[src/rtl/xadc_drp_scheduler.sv]
// xadc_drp_scheduler
//
// Single owner of the XADC dynamic reconfiguration port. Two requesters share it:
//   - an EOC-driven poller that reads die temperature, VCCINT and VCCAUX in turn.
//   - a host register-access port. The host wins when both are waiting.
// The latest 12-bit code of each status channel is held for the telemetry path.
//
// Optional build macro: XADC_SCHED_OVERTEMP_EN adds the overtemp_p output. It is
// set at a temperature code >= 12'hB5F and cleared below 12'hB0D. Between the two
// thresholds it holds its value.
//
// Ports:
//   clk210_p                 system clock, also the XADC dclk
//   reset_n_p                asynchronous active-low reset
//   eoc_p                    XADC end-of-conversion pulse, requests one poll
//   drp_do_p/drp_drdy_p      DRP read data and data-ready
//   drp_daddr_p/drp_den_p/drp_dwe_p/drp_di_p
//                            DRP address, enable pulse, write enable, write data
//   host_req_p               host request level, held until host_ack_p
//   host_we_p/host_addr_p/host_wdata_p
//                            host direction, address and write data
//   host_ack_p/host_err_p/host_rdata_p
//                            completion pulse, timeout flag, read data
//   temp_p/vccint_p/vccaux_p latest status codes, {4'd0, do[15:4]}
//   upd_p                    one-cycle pulse on any status register update
//   timeout_cnt_p            saturating count of DRP timeouts
//   busy_p                   a transaction is in progress
module xadc_drp_scheduler #(
  parameter int unsigned TIMEOUT_CYCLES = 64,
  parameter logic [6:0]  TEMP_ADDR      = 7'h00,
  parameter logic [6:0]  VCCINT_ADDR    = 7'h01,
  parameter logic [6:0]  VCCAUX_ADDR    = 7'h02
) (
  input  logic        clk210_p,
  input  logic        reset_n_p,
  input  logic        eoc_p,
  input  logic [15:0] drp_do_p,
  input  logic        drp_drdy_p,
  output logic [6:0]  drp_daddr_p,
  output logic        drp_den_p,
  output logic        drp_dwe_p,
  output logic [15:0] drp_di_p,
  input  logic        host_req_p,
  input  logic        host_we_p,
  input  logic [6:0]  host_addr_p,
  input  logic [15:0] host_wdata_p,
  output logic        host_ack_p,
  output logic        host_err_p,
  output logic [15:0] host_rdata_p,
  output logic [15:0] temp_p,
  output logic [15:0] vccint_p,
  output logic [15:0] vccaux_p,
  output logic        upd_p,
  output logic [7:0]  timeout_cnt_p,
  output logic        busy_p
`ifdef XADC_SCHED_OVERTEMP_EN
  ,
  output logic        overtemp_p
`endif
);

  typedef enum logic [1:0] {
    IDLE  = 2'd0,
    ISSUE = 2'd1,
    WAIT  = 2'd2
  } state_t;

  // The last WAIT cycle that can still accept drdy.
  localparam logic [7:0] TIMER_LAST = 8'(TIMEOUT_CYCLES - 1);

  state_t     state;
  logic       host_owner;
  logic       host_write;
  logic [1:0] slot;
  logic       pending;
  logic [7:0] timer;
  logic       start_host;
  logic       start_poll;

  assign start_host = (state == IDLE) && host_req_p;
  assign start_poll = (state == IDLE) && !host_req_p && pending;
  assign busy_p     = (state != IDLE);

  function automatic logic [6:0] slot_addr(input logic [1:0] s);
    case (s)
      2'd0:    slot_addr = TEMP_ADDR;
      2'd1:    slot_addr = VCCINT_ADDR;
      default: slot_addr = VCCAUX_ADDR;
    endcase
  endfunction

  // XADC status registers are MSB-justified 12-bit codes.
  function automatic logic [15:0] status_code(input logic [15:0] d);
    status_code = {4'd0, d[15:4]};
  endfunction

`ifdef XADC_SCHED_OVERTEMP_EN
  localparam logic [11:0] OT_SET = 12'hB5F;
  localparam logic [11:0] OT_CLR = 12'hB0D;

  function automatic logic next_overtemp(input logic [11:0] code, input logic cur);
    if (code >= OT_SET)
      next_overtemp = 1'b1;
    else if (code < OT_CLR)
      next_overtemp = 1'b0;
    else
      next_overtemp = cur;
  endfunction
`endif

  always_ff @(posedge clk210_p or negedge reset_n_p) begin
    if (!reset_n_p) begin
      state         <= IDLE;
      host_owner    <= 1'b0;
      host_write    <= 1'b0;
      slot          <= 2'd0;
      pending       <= 1'b0;
      timer         <= 8'd0;
      drp_daddr_p   <= 7'd0;
      drp_den_p     <= 1'b0;
      drp_dwe_p     <= 1'b0;
      drp_di_p      <= 16'd0;
      host_ack_p    <= 1'b0;
      host_err_p    <= 1'b0;
      host_rdata_p  <= 16'd0;
      temp_p        <= 16'd0;
      vccint_p      <= 16'd0;
      vccaux_p      <= 16'd0;
      upd_p         <= 1'b0;
      timeout_cnt_p <= 8'd0;
`ifdef XADC_SCHED_OVERTEMP_EN
      overtemp_p    <= 1'b0;
`endif
    end else begin
      drp_den_p  <= 1'b0;
      drp_dwe_p  <= 1'b0;
      host_ack_p <= 1'b0;
      host_err_p <= 1'b0;
      upd_p      <= 1'b0;

      // An EOC arriving on the issue cycle must not be lost, so set wins over clear.
      if (eoc_p)
        pending <= 1'b1;
      else if (start_poll)
        pending <= 1'b0;

      case (state)
        IDLE: begin
          // The DRP outputs double as the latched transaction. They hold between transactions.
          if (start_host) begin
            host_owner  <= 1'b1;
            host_write  <= host_we_p;
            drp_daddr_p <= host_addr_p;
            drp_di_p    <= host_wdata_p;
            drp_dwe_p   <= host_we_p;
            drp_den_p   <= 1'b1;
            state       <= ISSUE;
          end else if (start_poll) begin
            host_owner  <= 1'b0;
            host_write  <= 1'b0;
            drp_daddr_p <= slot_addr(slot);
            drp_den_p   <= 1'b1;
            state       <= ISSUE;
          end
        end

        ISSUE: begin
          state <= WAIT;
          timer <= 8'd0;
        end

        WAIT: begin
          if (drp_drdy_p) begin
            state <= IDLE;
            if (host_owner) begin
              host_ack_p <= 1'b1;
              if (!host_write)
                host_rdata_p <= drp_do_p;
            end else begin
              upd_p <= 1'b1;
              case (slot)
                2'd0: begin
                  temp_p <= status_code(drp_do_p);
`ifdef XADC_SCHED_OVERTEMP_EN
                  overtemp_p <= next_overtemp(drp_do_p[15:4], overtemp_p);
`endif
                end
                2'd1:    vccint_p <= status_code(drp_do_p);
                default: vccaux_p <= status_code(drp_do_p);
              endcase
              slot <= (slot == 2'd2) ? 2'd0 : slot + 2'd1;
            end
          end else if (timer == TIMER_LAST) begin
            // Abort. A failed poll keeps its slot and waits for the next EOC.
            state <= IDLE;
            if (timeout_cnt_p != 8'hFF)
              timeout_cnt_p <= timeout_cnt_p + 8'd1;
            if (host_owner) begin
              host_ack_p <= 1'b1;
              host_err_p <= 1'b1;
            end
          end else begin
            timer <= timer + 8'd1;
          end
        end

        default: state <= IDLE;
      endcase
    end
  end

endmodule

[config.mk]
export PLATFORM = asap7
export DESIGN_NAME = xadc_drp_scheduler
export DESIGN_NICKNAME = d
export VERILOG_FILES = /design/src/rtl/xadc_drp_scheduler.sv
export SDC_FILE = /design/constraint.sdc
export NUM_CORES = 1
export LEC_CHECK = 0
export CORE_ASPECT_RATIO = 1.75
export CORE_MARGIN = 1
export CORE_UTILIZATION = 35
export CORNER = TC
export DETAILED_ROUTE_END_ITERATION = 16
export DONT_BUFFER_PORTS = 1
export SLEW_MARGIN = 10
export SYNTH_ARGS = -nofsm -noshare
export SYNTH_HDL_FRONTEND = slang
export SYNTH_SLANG_ARGS = --single-unit
[constraint.sdc]
# times in ps, capacitances in fF
create_clock -name clk210_p -period 830 [get_ports clk210_p]
set_clock_uncertainty 15 [all_clocks]
set_input_delay 83 -clock clk210_p [delete_from_list [all_inputs] [get_ports clk210_p]]
set_output_delay 83 -clock clk210_p [all_outputs]
set_load 0.5 [all_outputs]
==> results.yml, run 1 <==
setup_path:
  crit_required_ps: 867
  end_kind: "flop"
  arrival_ps: 463
  cp_slowest_cell: "DFFASRHQNx1"
  cp_max_fo: 27
  cp.buffers_inverters: 1
  setup.worst_path.class: "flop to flop"
  cp_cell_sequence: "INVx1 > OR5x1 > NAND2x1 > OA21x2"
  critPathLaunchType: "flop"
  critical-path-top-delay-family: "flip-flops"
  slowest_delay_ps: 141
final_layout:
  finalNetCount: 637
  antenna_cells: 0
  area_delta_synth_final_pct: 15.0
  drive_gt1_share_pct: 18.5
clocking:
  path_clk_slew_ps: 33
  cts_made_buffers: 9
  ctsHtreeMaxLevel: 3
  cts_root_buf: "BUFx4"
  cts_sinks: 103
  clk_path_buf_depth: 2
  cts_tree: "built"
  clk_latency_ps: 68
yosys:
  synth_top_area_cell: "DFFASRHQNx1"
  ys_types: 28
  synth_cells: 475
  synth.top_cell.area_share_pct: 56.6
  ys_top_cells_by_area: "DFFASRHQNx1 (57%), AO21x1 (7.0%), INVx1 (6.6%), OA21x2 (5.3%), AND4x1 (3.7%)"
  ys_seq_area_share_pct: 56.6
  yosys_register_bits: 103
  avgSynthCellArea_um2: 0.145
  yosysMostFrequentCell: "INVx1"
  synth_flop_cell: "DFFASRHQNx1"
  synthArstFlopShare_pct: 100
  yosys-top-cells-count: "INVx1 (104), DFFASRHQNx1 (103), AO21x1 (55)"
  yosysWarnings: 1
  syn_area_um2: 68.9
sta:
  min_period_over_period_pct: 51.4
  tightest_slew_ps: 215
  rsz0062_at_grt: "false"
  hold_viol_final: 1
  slew_viol_final: 0
  min_period_ps: 426
  setup_tns_ps: 0
  timing.fmax_mhz: 2350
  setup_viol: 0
  whs_ps: -0.418
  relSlewSlack_pct: 32.8
min_path:
  hp-class: "primary input to asynchronous set/reset pin"
placement:
  port_buffers: 0
  gp_congestion: 0.543
  dp.final_hpwl_mm: 1.12
drt:
  drt-initial-drc-count: 126
  ant_nets: 0
  vias: 4508
  drc: 0
  wirelength_mm: 1.52
  first_pass_iters: 3
  wl_m3_um: 791
  wl_m2_um: 485
  wl_m4_um: 171
  avgViaCountPerCell: 6.16
  wl_per_cell_um: 2.08
flow_run:
  cap_violations: 0
floorplanning:
  fp.coreArea_um2: 193
  die_w_um: 12.6
  rows: 68
  start_util_pct: 35.7
  dieArea_um2: 259
  chipHeight_um: 20.6
  top_level_ports: 146
grt:
  overflow: 0
  grt_pass1_vias: 4380
  grt_use_total_pct: 7.19
  grt_pass1_wl_mm: 2.38
  grt_max_degree: 104
power_and_ir_drop:
  power_switching_w: 0.000186
  pwr-share-seq_pct: 49.2
  vdd_ir_drop_max_mv: 2.44
  intPower_w: 0.000328
  power_w: 0.000514
  power_density_nw_per_um2: 6480
  p_clk_share_pct: 15.4
  p_sw_share_pct: 36.2
  p_leak_nw: 45.1
  power_frac_comb_pct: 35.5
outcome:
  status: "finished, violations left"
  violations: "negative hold slack"
[logic make-up after synthesis]
kind of cell | share of synthesized area [%]
buffers and inverters | 10.4
AO/OA/AOI/OAI | 17.0
AND/OR/NAND/NOR | 15.0
flip-flops | 56.6
XOR/XNOR | 0.740
other | 0.127
[metal layers]
| metal | global-route usage, % | share of wire, % |
|---|---|---|
| M7 | 0 | 0 |
| M6 | 0 | 0 |
| M5 | 2.85 | 5.0 |
| M4 | 2.93 | 11 |
| M3 | 15.2 | 52 |
| M2 | 14.1 | 32 |
[worst reg2reg max path, delay by kind of cell (launching register included)]
kind | cells | stage delay [ps]
compound gates | 1 | 25
simple gates | 2 | 136
buf+inv | 1 | 96
flops | 1 | 141
[final cells by class]
type	count	area (µm²)
Clock buffer	9	0.919
Clock inverter	6	0.889
Fill cell	981	114
Inverter	104	4.55
Multi-Input combinational cell	230	22.6
Sequential cell	103	39.0
Tap cell	136	3.97
Tie cell	115	5.03
Timing Repair Buffer	29	2.25
[power by group through the flow]
| stage | Clock, W | Sequential (W) | Combinational, W |
|---|---|---|---|
| 3_5_place_dp | 0 | 0.000258 | 0.000179 |
| 4_1_cts | 0.0000807 | 0.000253 | 0.000185 |
| 2_1_floorplan | 0 | 0.000247 | 0.000170 |
| 5_1_grt | 0.0000845 | 0.000257 | 0.000195 |
| 6_report | 0.0000789 | 0.000253 | 0.000182 |
| 3_3_place_gp | 0 | 0.000257 | 0.000176 |
[final timing paths]
kind	end	from	slack (ps)	depth (start not counted)
max in group asynchronous	drp_daddr_p[1]	reset_n_p	724	1
min in group clk210_p	host_err_p	drp_drdy_p	8	2
min	host_rdata_p[2]	reset_n_p	-0.4	1
min reg2reg	drp_daddr_p[1]	drp_daddr_p[1]	41	1
max	vccint_p[1]	slot[1]	404	4
max reg2reg	vccint_p[1]	slot[1]	404	4
[cell usage in the layout (no fill, tap or decap), types with 5 or more instances in the layout]
cell	count
AND2x2	18
AND3x1	5
AND4x1	25
AO21x1	55
AO22x1	6
BUFx2	26
BUFx4	9
DFFASRHQNx1	103
INVx1	104
NAND2x1	28
NOR2x1	7
OA21x2	36
OAI21x1	7
OR2x2	7
OR3x1	9
OR4x1	7
TIEHIx1	103
TIELOx1	12
[registers in the layout (all words and copies together) (netlist names), 2 cells and up]
signal         cells
drp_di_p          16
host_rdata_p      16
temp_p            12
vccaux_p          12
vccint_p          12
timeout_cnt_p      8
timer              8
drp_daddr_p        7
slot               2
state              2
[what timing repair did]
item                      4_1_cts  5_1_grt
hold endpoints to repair      134        6
hold buffers                   22        5
setup buffers                   0        0
[through the flow]
step                      cells  area (µm²)  setup WS [ps]  util [%]
final                       732        79.2            404      41.0
after global routing        732        79.2            390      41.0
after CTS                   727        78.9            409      40.8
after detailed placement    690        75.4            412      39.0
after global placement      690        75.4            421      39.0
after floorplan             588        73.9            523         -
Note: power is estimated with default switching activity, not from simulation.
==> inputs of run 2 (changes only) <==
==> constraint.sdc (replaced) <==
# times in ps, capacitances in fF
create_clock -name clk210_p -period 430 [get_ports clk210_p]
set_clock_uncertainty 15 [all_clocks]
set_input_delay 43 -clock clk210_p [delete_from_list [all_inputs] [get_ports clk210_p]]
set_output_delay 43 -clock clk210_p [all_outputs]
set_load 0.5 [all_outputs]
==> run 2 against run 1 <==
  * The run now ends clean
  * Clock power is 100% higher
  * Non-clock buffer count rose by 100
  * Largest power group unchanged
  * Sequential power increased by 88%
  * Routed wire length up 2.4%
  * Cell count grew 14%
==> results.yml, run 2 (synthesis gave the netlist of run 1 again) <==
grt:
  m3_usage_pct: 15.5
  m4_usage_pct: 3.22
  grt.busiest_layer: "M3"
  grtUsagem2_pct: 14.8
  overflow: 0
  grt_pass1_vias: 4692
  grt_use_total_pct: 7.37
  grt_max_degree: 55
  grt_pass1_wl_mm: 2.47
clocking:
  cts_root_buf: "BUFx4"
  path_clk_slew_ps: 31
  ctsHtreeMaxLevel: 3
  cts_sinks: 103
  cts_tree: "built"
  clk_path_buf_depth: 2
  clk_latency_ps: 67
  cts_made_buffers: 9
floorplanning:
  start_util_pct: 35.7
  fp.coreArea_um2: 193
  chipHeight_um: 20.6
  dieArea_um2: 259
  die_w_um: 12.6
  top_level_ports: 146
  rows: 68
setup_path:
  end_kind: "flop"
  cp.buffers_inverters: 3
  cp_slowest_cell: "DFFASRHQNx1"
  crit_cells: 7
  cp_max_fo: 24
  arrival_ps: 398
  r2r_cells: 7
  crit_required_ps: 469
  critPathLaunchType: "flop"
  cp_cell_sequence: "INVx1 > AND2x2 > AND3x1 > BUFx6f > AO21x1 > OA21x2 > BUFx2"
  setup.worst_path.class: "flop to flop"
  slowest_delay_ps: 78
  critical-path-top-delay-family: "simple AND/OR/NAND/NOR gates"
drt:
  wl_m3_um: 803
  wl_per_cell_um: 1.87
  wl_m4_um: 184
  ant_nets: 0
  avgViaCountPerCell: 5.98
  wl_m2_um: 506
  first_pass_iters: 4
  drt-initial-drc-count: 112
  vias: 4984
  wirelength_mm: 1.56
  drc: 0
outcome:
  status: "finished clean"
final_layout:
  multiInputGateArea_um2: 22.6
  fillers: 950
  antenna_cells: 0
  final_common_cell: "BUFx2"
  seq_area_um2: 39.0
  stdcell_area_um2: 86.8
  area_delta_synth_final_pct: 25.9
  final_cell_mix: "BUFx2 (124), INVx1 (104), DFFASRHQNx1 (103), TIEHIx1 (103), AO21x1 (55)"
  reg_top3: "drp_di_p (16), host_rdata_p (16)"
  final_util_pct: 44.9
  finalNetCount: 737
  drive_gt1_share_pct: 30.3
power_and_ir_drop:
  power_density_nw_per_um2: 12200
  p_leak_nw: 53.5
  vdd_ir_drop_max_mv: 4.51
min_path:
  hp-class: "primary input to flop"
  whs_path_depth: 3
sta:
  timing.fmax_mhz: 2780
  hold_viol_final: 0
  min_period_over_period_pct: 83.6
  tightest_slew_ps: 236
  setup_tns_ps: 0
  rsz0062_at_grt: "false"
  slew_viol_final: 0
  setup_viol: 0
  min_period_ps: 360
  relSlewSlack_pct: 26.2
flow_run:
  cap_violations: 0
placement:
  port_buffers: 0
  place_area_um2: 75.6
  dp.final_hpwl_mm: 1.10
  gp_congestion: 0.543
[run 2: changes by cell type in the layout (fill, tap and decap cells not counted)]
| cell | previous run | this run |
|---|---|---|
| BUFx2 | 26 | 124 |
| BUFx6f | 0 | 1 |
| INVx4 | 0 | 1 |
| INVx6 | 2 | 1 |
| BUFx8 | 1 | 2 |
| BUFx3 | 2 | 3 |
[run 2: area by class of cell]
class	instances	share of cell area, %
Tap cell	136	4.57
Multi-Input combinational cell	230	26.0
Sequential cell	103	45.0
Tie cell	115	5.80
Timing Repair Buffer	129	11.1
Clock inverter	6	0.991
Inverter	104	5.24
Clock buffer	10	1.26
[run 2: per-stage QoR]
stage	hold WS (ps)	std cells	setup slack (ps)	power, W
6_report	4.00	833	70.3	0.00106
5_1_grt	2.18	833	58.7	0.00110
4_1_cts	0.0458	830	75.2	0.00107
3_5_place_dp	10.4	692	89.6	0.000845
3_3_place_gp	11.3	692	95.7	0.000838
2_1_floorplan	6.84	588	123	0.000804
[run 2: layer usage]
metal  vias to the layer above  part of all wire, %
M2                        2720                   32
M4                          78                   12
M5                           0                  4.2
M3                         362                   51
M1                        1824                    -
M6                           0                    0
M7                           -                    0
[run 2: worst register-to-register path: cells and delay by family (launching register included)]
family | cells | stage delay [ps]
AOI/OAI and AO/OA | 2 | 53
and+or+nand+nor | 2 | 102
buffers and inverters | 3 | 100
DFF | 1 | 78
[run 2: path summary, 6_finish.rpt]
check,start,to,slack (ps)
max,state[1],vccaux_p[7],70
min,drp_do_p[9],host_rdata_p[9],4
max reg2reg,state[1],vccaux_p[7],70
min reg2reg,drp_daddr_p[1],drp_daddr_p[1],41
max in group asynchronous,reset_n_p,host_owner,247
min in group asynchronous,reset_n_p,host_rdata_p[1],11
[run 2: power by group]
part | switching, W | internal [W] | leakage [nW]
Clock | 0.000104 | 0.0000554 | 2.13
Sequential | 0.0000532 | 0.000422 | 17.6
Combinational | 0.000217 | 0.000208 | 33.7
Total | 0.000374 | 0.000685 | 53.5
[run 2: timing repair]
action	4_1_cts	5_1_grt
hold endpoints to repair	185	3
hold buffers	122	3
setup buffers	0	0
